===== config.mk =====
export PLATFORM = asap7
export DESIGN_NAME = wb_ctl_pipe
export DESIGN_NICKNAME = d
export VERILOG_FILES = /design/src/rtl/wb_pkg.sv /design/src/rtl/wb_decode.sv /design/src/rtl/wb_ctl_pipe.sv
export SDC_FILE = /design/constraint.sdc
export NUM_CORES = 1
export LEC_CHECK = 0
export ABC_AREA = 1
export ABC_CLOCK_PERIOD_IN_PS = 499
export BUFFER_PORTS_ARGS = -buffer_cell BUFx2_ASAP7_75t_R
export CORE_ASPECT_RATIO = 1.4
export CORE_UTILIZATION = 50
export CORNER = WC
export CTS_CLUSTER_DIAMETER = 5
export DETAILED_ROUTE_END_ITERATION = 10
export HOLD_SLACK_MARGIN = 6.0
export PLACE_DENSITY = 0.8
export SYNTH_ARGS = -nofsm -noshare
export SYNTH_HDL_FRONTEND = slang
export SYNTH_HIERARCHICAL = 1
export SYNTH_MINIMUM_KEEP_SIZE = 0
export SYNTH_SLANG_ARGS = --single-unit

===== constraint.sdc =====
# times in ps, capacitances in fF
create_clock -name clk -period 499 [get_ports clk]
set_clock_uncertainty 10 [all_clocks]
set_input_delay 49.9 -clock clk [delete_from_list [all_inputs] [get_ports clk]]
set_output_delay 49.9 -clock clk [all_outputs]
set_load 3 [all_outputs]

===== src/rtl/wb_pkg.sv =====
// Shared writeback-control types and RV32I opcode constants for the rv32 core.
package wb_pkg;

  localparam logic [6:0] LUI    = 7'b0110111;
  localparam logic [6:0] AUIPC  = 7'b0010111;
  localparam logic [6:0] JAL    = 7'b1101111;
  localparam logic [6:0] JALR   = 7'b1100111;
  localparam logic [6:0] BRANCH = 7'b1100011;
  localparam logic [6:0] LOAD   = 7'b0000011;
  localparam logic [6:0] STORE  = 7'b0100011;
  localparam logic [6:0] OP_IMM = 7'b0010011;
  localparam logic [6:0] OP     = 7'b0110011;
  localparam logic [6:0] FENCE  = 7'b0001111;
  localparam logic [6:0] SYSTEM = 7'b1110011;

  localparam logic [1:0] WB_MEM = 2'b00;
  localparam logic [1:0] WB_ALU = 2'b01;
  localparam logic [1:0] WB_PC4 = 2'b10;

  typedef struct packed {
    logic       valid;
    logic       we;
    logic [1:0] sel;
    logic [4:0] rd;
  } wb_ctl_t;

  localparam wb_ctl_t CTL_BUBBLE = '{valid: 1'b0, we: 1'b0, sel: WB_MEM, rd: 5'd0};

  function automatic logic uses_rs2(input logic [6:0] opc);
    return (opc == OP) || (opc == BRANCH) || (opc == STORE);
  endfunction

  // Only loads write back from memory, so a writing MEM-select entry is a load.
  function automatic logic is_load(input wb_ctl_t c);
    return c.valid & c.we & (c.sel == WB_MEM);
  endfunction

endpackage


===== src/rtl/wb_decode.sv =====
// Combinational RV32I decoder: instruction to writeback control plus illegal flag.
module wb_decode
  import wb_pkg::*;
(
  input  logic [31:0] instruction,
  output wb_ctl_t     ctl,
  output logic        illegal
);

  logic [6:0] opc_s;
  logic [2:0] f3_s;
  logic [6:0] f7_s;
  logic [4:0] rd_s;
  logic       legal_s;
  logic       we_s;
  logic [1:0] sel_s;

  assign opc_s = instruction[6:0];
  assign f3_s  = instruction[14:12];
  assign f7_s  = instruction[31:25];
  assign rd_s  = instruction[11:7];

  // Legality and raw writeback control per opcode.
  always_comb begin
    legal_s = 1'b0;
    we_s    = 1'b0;
    sel_s   = WB_MEM;
    case (opc_s)
      LUI, AUIPC: begin
        legal_s = 1'b1;
        we_s    = 1'b1;
        sel_s   = WB_ALU;
      end
      JAL: begin
        legal_s = 1'b1;
        we_s    = 1'b1;
        sel_s   = WB_PC4;
      end
      JALR: begin
        legal_s = (f3_s == 3'b000);
        we_s    = 1'b1;
        sel_s   = WB_PC4;
      end
      LOAD: begin
        we_s  = 1'b1;
        sel_s = WB_MEM;
        case (f3_s)
          3'b000, 3'b001, 3'b010, 3'b100, 3'b101: legal_s = 1'b1;
          default:                                legal_s = 1'b0;
        endcase
      end
      OP_IMM: begin
        we_s  = 1'b1;
        sel_s = WB_ALU;
        case (f3_s)
          3'b001:  legal_s = (f7_s == 7'b0000000);
          3'b101:  legal_s = (f7_s == 7'b0000000) || (f7_s == 7'b0100000);
          default: legal_s = 1'b1;
        endcase
      end
      OP: begin
        we_s    = 1'b1;
        sel_s   = WB_ALU;
        legal_s = (f7_s == 7'b0000000) ||
                  ((f7_s == 7'b0100000) && ((f3_s == 3'b000) || (f3_s == 3'b101)));
      end
      BRANCH:  legal_s = (f3_s != 3'b010) && (f3_s != 3'b011);
      STORE:   legal_s = (f3_s <= 3'b010);
      FENCE:   legal_s = 1'b1;
      SYSTEM:  legal_s = (instruction == 32'h0000_0073) || (instruction == 32'h0010_0073);
      default: legal_s = 1'b0;
    endcase
  end

  assign illegal = ~legal_s;
  assign ctl = '{valid: legal_s,
                 we:    legal_s & we_s & (rd_s != 5'd0),
                 sel:   legal_s ? sel_s : WB_MEM,
                 rd:    legal_s ? rd_s : 5'd0};

endmodule


===== src/rtl/wb_ctl_pipe.sv =====
// Writeback-control pipeline: decode at issue, STAGES control registers with
// stall/flush, load-use detection, illegal pulse and retire counter.
module wb_ctl_pipe
  import wb_pkg::*;
#(
  parameter int STAGES      = 3,
  parameter int FLUSH_DEPTH = 2,
  parameter int CNT_W       = 32
) (
  input  logic                  clk,
  input  logic                  rst,
  input  logic                  in_valid,
  input  logic [31:0]           instruction,
  input  logic                  stall,
  input  logic                  flush,
  output logic [STAGES-1:0]     stage_valid,
  output logic [5*STAGES-1:0]   stage_rd,
  output logic [STAGES-1:0]     stage_we,
  output logic                  wb_valid,
  output logic [1:0]            wb_sel,
  output logic                  wb_we,
  output logic [4:0]            wb_rd,
  output logic                  load_use,
  output logic                  illegal,
  output logic [CNT_W-1:0]      retire_cnt
);

  wb_ctl_t          dec_ctl_s;
  logic             dec_illegal_s;
  logic             issue_s;
  wb_ctl_t          issue_ctl_s;
  wb_ctl_t          s0_s;
  wb_ctl_t          last_s;
  logic             illegal_q;
  logic [CNT_W-1:0] retire_q;

  wb_decode u_decode (
    .instruction (instruction),
    .ctl         (dec_ctl_s),
    .illegal     (dec_illegal_s)
  );

  assign issue_s     = in_valid & ~stall & ~flush;
  assign issue_ctl_s = issue_s ? dec_ctl_s : CTL_BUBBLE;

  for (genvar k = 0; k < STAGES; k++) begin : g_stage
    wb_ctl_t ctl_q;
    wb_ctl_t ctl_d;
    wb_ctl_t src_s;

    if (k == 0) begin : g_src_issue
      assign src_s = issue_ctl_s;
    end else begin : g_src_prev
      assign src_s = g_stage[k-1].ctl_q;
    end

    // Flush kills the youngest stages; older stages keep advancing even under stall.
    always_comb begin
      if (flush && (k < FLUSH_DEPTH)) begin
        ctl_d = CTL_BUBBLE;
      end else if (flush || !stall) begin
        ctl_d = src_s;
      end else begin
        ctl_d = ctl_q;
      end
    end

    // Stage control register.
    always_ff @(posedge clk) begin
      if (!rst) begin
        ctl_q <= CTL_BUBBLE;
      end else begin
        ctl_q <= ctl_d;
      end
    end

    assign stage_valid[k]      = ctl_q.valid;
    assign stage_we[k]         = ctl_q.we;
    assign stage_rd[5*k +: 5]  = ctl_q.rd;
  end

  assign s0_s   = g_stage[0].ctl_q;
  assign last_s = g_stage[STAGES-1].ctl_q;

  assign wb_valid = last_s.valid;
  assign wb_sel   = last_s.sel;
  assign wb_we    = last_s.valid & last_s.we;
  assign wb_rd    = last_s.rd;

  assign load_use = in_valid & is_load(s0_s) & (s0_s.rd != 5'd0) &
                    ((instruction[19:15] == s0_s.rd) |
                     (uses_rs2(instruction[6:0]) & (instruction[24:20] == s0_s.rd)));

  // Illegal-issue pulse and retire counter.
  always_ff @(posedge clk) begin
    if (!rst) begin
      illegal_q <= 1'b0;
      retire_q  <= {CNT_W{1'b0}};
    end else begin
      illegal_q <= issue_s & dec_illegal_s;
      if (wb_valid & wb_we) begin
        retire_q <= retire_q + {{(CNT_W-1){1'b0}}, 1'b1};
      end else begin
        retire_q <= retire_q;
      end
    end
  end

  assign illegal    = illegal_q;
  assign retire_cnt = retire_q;

endmodule


==> metrics.txt, run 1 <==
max cap viols=0; cts bufs inserted=9; detailed placement HPWL=971 um; crit path kind=flop to output pin; routed wl M4=100 um; multi-input logic area=between 30 and 40 sq um; global route overflow=0; DRT M2 WL=approximately 350 um; Tmin final=460 ps; Sink Count=60; area share of and/or/nand/nor cells after synthesis=about two fifths; largest net degree at the start of global routing=35; vias per cell=around 6.1; most frequent cells after synthesis=INVx1 (92), NAND2x1 (74), NOR2x1 (63); share of layout cells above drive strength 1=34.1%; Die ar.=roughly 170 sq um; max-slew violation count=0; Layout Nets=around 630; top-area cell type share of the netlist area=29.4%; H-tree levels=3; hold buffers post-CTS=0; cell taking the most area after synthesis=DFFHQNx1; CP endpoint kind=output pin; setup violators final=0; Req. time, crit path=439 ps; post-route cell area=68.7 sq um; Synth Flop Type=DFFHQNx1; main combinational cell family by area after synthesis=simple AND/OR/NAND/NOR gates; Final Hold Fails=0; Post-CTS Setup Bufs=0; post-CTS sizing=0; YS warnings=33; crit path launch type=flop; drc violations=0; pin slew with the least headroom to its limit=227 ps; worst hold path class=primary input to flop; DIE HEIGHT=14.9 um; fraction of registers with async set/reset=0%; Starting Density=51.2%; RSZ-0062 raised after global routing=false; Post-Syn Area per Cell=about 0.11 sq um; via count of the first global-routing pass=4228; DRT iter0 DRCs=61; power density over cell area=3730 nW/um^2; Inserted Diodes=0; first-pass GRT wire length=~1900 um; vias=4215; Synthesized Nets=566; IO Port Bufs=100; DR WL M3=about 640 um; # fillers=664; CP max FO=4; Root Driver=BUFx4; Worst VDD drop=between 1500 and 2000 uV; Layout area overhead=15.2%; Yosys reg bits=60; leakage=about 840 nW; ANT nets after route=0; top cells by area, synth=DFFHQNx1 (29%), NAND2x1 (11%), NOR2x1 (9.2%); overall power=~0.26 mW; run status=finished clean; post-synthesis adder-cell area fraction=0%; Worst-path clk slew=roughly 34 ps; Synth cell types=32; mapped cell area=59.6 sq um; Gate Count Post-Synth=529; WP data arrival=roughly 400 ps; global placer's final weighted congestion=0.564; Final Cycle Share=92.1%; top-count cell post-synth=INVx1; Area after DPL=about 66 sq um; WL/cell=around 1.7 um; Reg area=about 17 sq um; fmax=around 2.2 GHz; Total GRT Usage=approximately 8.6%; Clk Latency, worst-skew pair=91 ps; setup_tns=0 ps; placement row count=47; post-synthesis xor/xnor area fraction=~2.2%; Max Root-Sink Buffers=2; die width=11.2 um; DRT Pass-1 Iters=4; IO Pins=a little over 100; final core utilization=between 50% and 60%; Seq/Total Area, Yosys=29.4%; Total Routed Length=1150 um; compound-gate portion of the synthesized area=16.5%; TritonCTS clock tree=done; CORE AREA=116 sq um; Max-slew headroom=29.1%
[sequential cells by signal (all words and copies together) (netlist names)]
signal / count
wb_valid: 1
stage_we: 3
wb_sel: 2
retire_cnt: 32
stage_valid: 2
g_stage.ctl_q: 4
wb_rd: 5
illegal: 1
stage_rd: 10
[routing by layer]
layer  up-vias  global-route usage [%]  part of all wire, %
M2        2196                    15.3                   31
M5           0                    3.48                  4.6
M7           -                       0                    0
M3         207                    19.6                   56
M6           0                       0                    0
M4          52                    3.22                  8.7
M1        1760                       -                    -
[final cells by class]
class / count / share of cell area (%)
Clock buffer: 12 / 2.91
Clock inverter: 4 / 0.573
Inverter: 99 / 6.54
Multi-Input combinational cell: 322 / 49.7
Sequential cell: 60 / 25.5
Tap cell: 94 / 3.99
Timing Repair Buffer: 102 / 10.8
[cell usage in the layout, fill, tap and decap left out, drive strengths merged]
cell type,count
INV,103
NAND3,13
OR3,4
OA211,20
XOR2,4
AOI21,22
AND3,21
AND2,20
AOI22,3
NOR2,72
NAND2,82
DFFHQN,60
AO32,9
XNOR2,4
AND4,2
AND5,1
BUF,114
NOR3,10
OA21,12
OR4,1
AO21,8
OR5,1
OAI21,13
[worst paths after layout]
path,start,end,slack (ps),depth (start not counted)
worst max-delay path,stage_rd[4],load_use,39,6
worst min-delay path,rst,retire_cnt[8],18,3
worst max register to register,retire_cnt[2],retire_cnt[18],93,7
worst min register to register,retire_cnt[27],retire_cnt[27],68,1
[report_power, final]
group	internal [mW]	switching (mW)	leakage (nW)
logic	0.0115	0.0161	640
registers	0.113	0.000607	152
clock network	0.0672	0.0465	45.6
total	0.192	0.0632	838
[worst max-delay path, cell delays in order, from the launching register on]
cell      delay [ps]
DFFHQNx1         109
XNOR2x2           70
NOR3x1            18
AND3x1            41
NAND2x1           16
AOI21x1           17
BUFx2             36
[cells by family (layout without fill, tap and decap cells)]
group | count (synthesis) | count (layout)
XOR/XNOR | 8 | 8
flip-flops | 60 | 60
AND/OR/NAND/NOR | 227 | 227
AO/OA/AOI/OAI | 87 | 87
buffers and inverters | 147 | 217
[per-stage QoR]
step / cells / hold slack, ps / setup WS (ps)
after floorplan: 529 / 65.7 / 117
after global placement: 677 / 67.9 / 89.2
after detailed placement: 677 / 68.8 / 79.7
after CTS: 693 / 18.3 / 36.3
after global routing: 693 / 17.7 / 23.5
final: 693 / 18.0 / 39.3
(Power assumes the default switching activity.)
==> run 2, diff against run 1 <==
BUFFER_PORTS_ARGS = default   (was -buffer_cell BUFx2_ASAP7_75t_R)
DONT_BUFFER_PORTS = 1   (was default)
PLACE_DENSITY = 0.73   (was 0.8)
SKIP_LAST_GASP = 1   (was default)
==> metrics.txt, run 2 (synthesis gave the netlist of run 1 again) <==
TritonCTS clock tree=done; setup_tns=0 ps; GR Layer Usage M4=4.71%; Switching Power=~0.05 mW; Root Driver=BUFx4; Inserted Diodes=0; Worst path max stage delay=between 100 and 150 ps; setup violators final=0; pin slew with the least headroom to its limit=241 ps; RSZ-0062 raised after global routing=false; CP max FO=4; Layout Nets=approximately 540; Buf/Inv on CP=1; cts bufs inserted=9; Sink Count=60; run status=finished clean; ANT nets after route=0; CORE AREA=116 sq um; Req. time, crit path=439 ps; max cap viols=0; post-route non-filler standard cell count=598; Max-slew headroom=24.8%; Max Root-Sink Buffers=2; max FFs per register=32; fmax=between 2 and 2.5 GHz; Internal Power=0.168 mW; detailed placement HPWL=between 900 and 1000 um; Comb power frac=9.7%; worst hold path class=primary input to flop; Total Routed Length=1130 um; GRT busiest layer=M3; IO Pins=101; Cells after DPL=576; Post-CTS Setup Bufs=0; H-tree levels=3; CP endpoint kind=output pin; vias per cell=between 6 and 7; M2 Use GR=14.0%; # fillers=626; R2R setup slack=97 ps; post-CTS sizing=0; Clk Latency, worst-skew pair=89 ps; Worst-path clk slew=30 ps; Layout area overhead=2.62%; global route overflow=0; IO Port Bufs=0; Total GRT Usage=8.48%; DRT iter0 DRCs=91; final core utilization=52.5%; Clk pwr share=38.5%; placement row count=47; CP max stage cell=DFFHQNx1; WP data arrival=slightly below 400 ps; Sw Share=23.2%; Starting Density=51.2%; DIE HEIGHT=roughly 15 um; commonest non-fill, non-tap cells in the layout=INVx1 (92), NAND2x1 (74), NOR2x1 (63); power density over cell area=3600 nW/um^2; max-slew violation count=0; DRT Pass-1 Iters=4; Worst VDD drop=between 1000 and 1500 uV; crit path kind=flop to output pin; Tmin final=roughly 450 ps; share of layout cells above drive strength 1=around 22%; M3 Track Usage GR=19.3%; Final Cycle Share=89.8%; most common cell after layout, fill and taps aside=INVx1; first-pass GRT wire length=1790 um; Final Hold Fails=0; family with the most delay on the worst path=flip-flops; largest net degree at the start of global routing=36; drc violations=0; global placer's final weighted congestion=0.552; vias=3818; via count of the first global-routing pass=3813; cells along the critical path=INVx1, OR5x1, NAND2x1, AOI21x1; WL/cell=1.89 um; leakage=660 nW; Die ar.=167 sq um; crit path launch type=flop; Reg power frac=51.8%; die width=11.2 um
-- run 2: power groups by stage --
| stage | Combinational [mW] | Clock [mW] | Sequential (mW) |
|---|---|---|---|
| 5_1_grt | 0.0224 | 0.0892 | 0.114 |
| 6_report | 0.0213 | 0.0847 | 0.114 |
| 4_1_cts | 0.0214 | 0.0861 | 0.114 |
| 3_5_place_dp | 0.0189 | 0 | 0.118 |
| 2_1_floorplan | 0.0206 | 0 | 0.118 |
| 3_3_place_gp | 0.0186 | 0 | 0.118 |
-- run 2: area by class of cell --
type | count | area, sq um | area share (%)
well taps | 94 | 2.74 | 4.48
clock buffers | 14 | 1.68 | 2.74
multi-input cells | 322 | 34.1 | 55.8
repair buffers | 9 | 0.656 | 1.07
inverters | 99 | 4.49 | 7.34
flip-flops and latches | 60 | 17.5 | 28.6
-- run 2: worst paths after layout --
path,endpoint,start,cells after the start
setup / recovery,load_use,stage_rd[2],4
hold / removal,g_stage[1].ctl_q[5],stall,2
hold reg to reg,retire_cnt[27],retire_cnt[27],1
setup reg to reg,retire_cnt[11],wb_valid,7
-- run 2: stage by stage --
step | setup WS (ps) | instance area (sq um) | power (mW) | hold WS [ps]
floorplan | 117 | 59.6 | 0.139 | 65.7
global placement | 103 | 58.9 | 0.137 | 46.9
detailed placement | 95.4 | 58.9 | 0.137 | 47.6
CTS | 48.2 | 61.2 | 0.222 | 9.26
global route | 33.0 | 61.2 | 0.226 | 7.51
finish | 51.1 | 61.2 | 0.220 | 9.25
-- run 2: worst reg2reg max path: stages (launching register included) --
cell      delay [ps]
DFFHQNx1          96
NOR2x2            56
NAND2x2           50
NOR2x2            34
INVx2             27
NOR2x1            34
NAND2x1           33
AND3x1            41
-- run 2: what timing repair did --
action                                 in CTS  in global routing
hold buffers                                8                  0
setup endpoints to repair                   0                  0
endpoints found under the hold margin      45                  0
-- run 2: layer usage --
| layer | wire length (um) | vias up |
|---|---|---|
| M1 | - | 1572 |
| M5 | 50 | 0 |
| M6 | 0 | 0 |
| M2 | 329 | 1971 |
| M4 | 129 | 68 |
| M7 | 0 | - |
| M3 | 620 | 207 |
==> run 3, diff against run 2 <==
ABC_CLOCK_PERIOD_IN_PS = 490   (was 499)
clock period = 490 ps   (was 499 ps; I/O delays follow)
==> metrics.txt, run 3 (synthesis gave the netlist of run 1 again) <==
H-tree levels=3; Final Hold Fails=0; Sink Count=60; leakage=670 nW; final core utilization=between 50% and 60%; max FFs per register=32; first-pass GRT wire length=1790 um; Hold Path Stages=2; Max Root-Sink Buffers=2; global route overflow=0; Layout area overhead=3.40%; detailed placement HPWL=923 um; DRT iter0 DRCs=93; Crit. Startpoint=stage_rd[1]; vias per cell=~6.4; Worst Reg-to-Reg Cells=8; Post-CTS Setup Bufs=0; Internal Power=0.186 mW; Final Cycle Share=90.9%; via count of the first global-routing pass=approximately 3800; Clk Latency, worst-skew pair=90 ps; max cap viols=0; cells along the critical path=INVx1, AOI22x1, AND4x1, NAND2x1, AOI21x1; RSZ-0062 raised after global routing=false; CP endpoint kind=output pin; Cells after DPL=576; max-slew violation count=0; Switching Power=0.0548 mW; post-route non-filler standard cell count=600; TritonCTS clock tree=done; WP data arrival=386 ps; run status=finished clean; Die ar.=about 170 sq um; ANT nets after route=0; cts bufs inserted=9; setup_tns=0 ps; Comb power frac=under 10%; drc violations=0; worst reg2reg endpoint=retire_cnt[6]; pre-CTS setup slack=86.5 ps; final worst slack=roughly 45 ps; Starting Density=around half; IO Pins=101; Total Routed Length=1130 um; Worst VDD drop=1700 uV; Root Driver=BUFx4; CORE AREA=116 sq um; IO Port Bufs=0; R2R setup slack=83 ps; Sw Share=22.6%; Area after DPL=58.9 sq um; Layout Nets=538; worst hold path class=primary input to flop; Inserted Diodes=0; largest net degree at the start of global routing=36; Worst-path clk slew=about 30 ps; most common cell after layout, fill and taps aside=INVx1; crit path launch type=flop; CP max stage cell=DFFHQNx1; WL/cell=~1.9 um; Reg power frac=48.0%; share of layout cells above drive strength 1=21.9%; Req. time, crit path=between 400 and 500 ps; Clk pwr share=between 40% and 50%; Worst Setup EP=load_use; Tmin final=445 ps; DRT Pass-1 Iters=3; CP max FO=4; Worst path max stage delay=104 ps; DIE HEIGHT=14.9 um; placement row count=47; Total GRT Usage=8.47%; fmax=2.25 GHz; vias=around 3800; crit path kind=flop to output pin; global placer's final weighted congestion=around 0.55; Max-slew headroom=24.8%; die width=11.2 um; post-route cell area=61.6 sq um; setup violators final=0; pin slew with the least headroom to its limit=between 200 and 250 ps; FF-to-FF Start=wb_valid; power density over cell area=3930 nW/um^2; commonest non-fill, non-tap cells in the layout=INVx1 (92), NAND2x1 (74), NOR2x1 (63)
-- run 3: power groups by stage --
stage | Sequential, mW | Clock [mW] | Combinational (mW)
final | 0.116 | 0.104 | 0.0216
after global routing | 0.116 | 0.110 | 0.0228
after CTS | 0.116 | 0.106 | 0.0218
after detailed placement | 0.120 | 0 | 0.0192
after global placement | 0.120 | 0 | 0.0190
after floorplan | 0.120 | 0 | 0.0210
-- run 3: stage by stage --
| stage | power [mW] | hold slack (ps) |
|---|---|---|
| finish | 0.242 | 9.13 |
| global route | 0.249 | 7.42 |
| CTS | 0.243 | 7.93 |
| detailed placement | 0.140 | 44.9 |
| global placement | 0.139 | 46.0 |
| floorplan | 0.141 | 65.7 |
-- run 3: final cells by class --
type	count	area, sq um
Timing Repair Buffer	9	0.656
Tap cell	94	2.74
Multi-Input combinational cell	322	34.1
Clock buffer	15	2.07
Inverter	99	4.49
Clock inverter	1	0.0729
Sequential cell	60	17.5
Fill cell	606	54.9
-- run 3: repair_timing --
item,in CTS,in global routing
resized for setup,0,0
endpoints found under the hold margin,45,0
hold buffers,8,0
-- run 3: how the worst min path moves through the flow --
| stage | startpoint | to | slack, ps |
|---|---|---|---|
| 2_1_floorplan | retire_cnt[27] | retire_cnt[27] | 66 |
| 4_1_cts | stall | stage_we[1] | 8 |
| 6_report | stall | g_stage[1].ctl_q[5] | 9 |
| 3_3_place_gp | rst | retire_cnt[26] | 46 |
| 5_1_grt | stall | stage_we[1] | 7 |
| 3_5_place_dp | rst | retire_cnt[26] | 45 |
-- run 3: critical path, delay by kind of cell (launching register included) --
family	cells	cell delay (ps)
flops	1	104
simple gates	2	68
compound gates	2	66
buf+inv	1	58
-- run 3: metal layers --
metal	share of wire, %	global-route usage [%]	routed length [um]
M3	54	19.1	607
M5	4.0	2.73	45
M4	12	4.68	132
M2	30	14.3	341
M7	0	0	0
M6	0	0	0
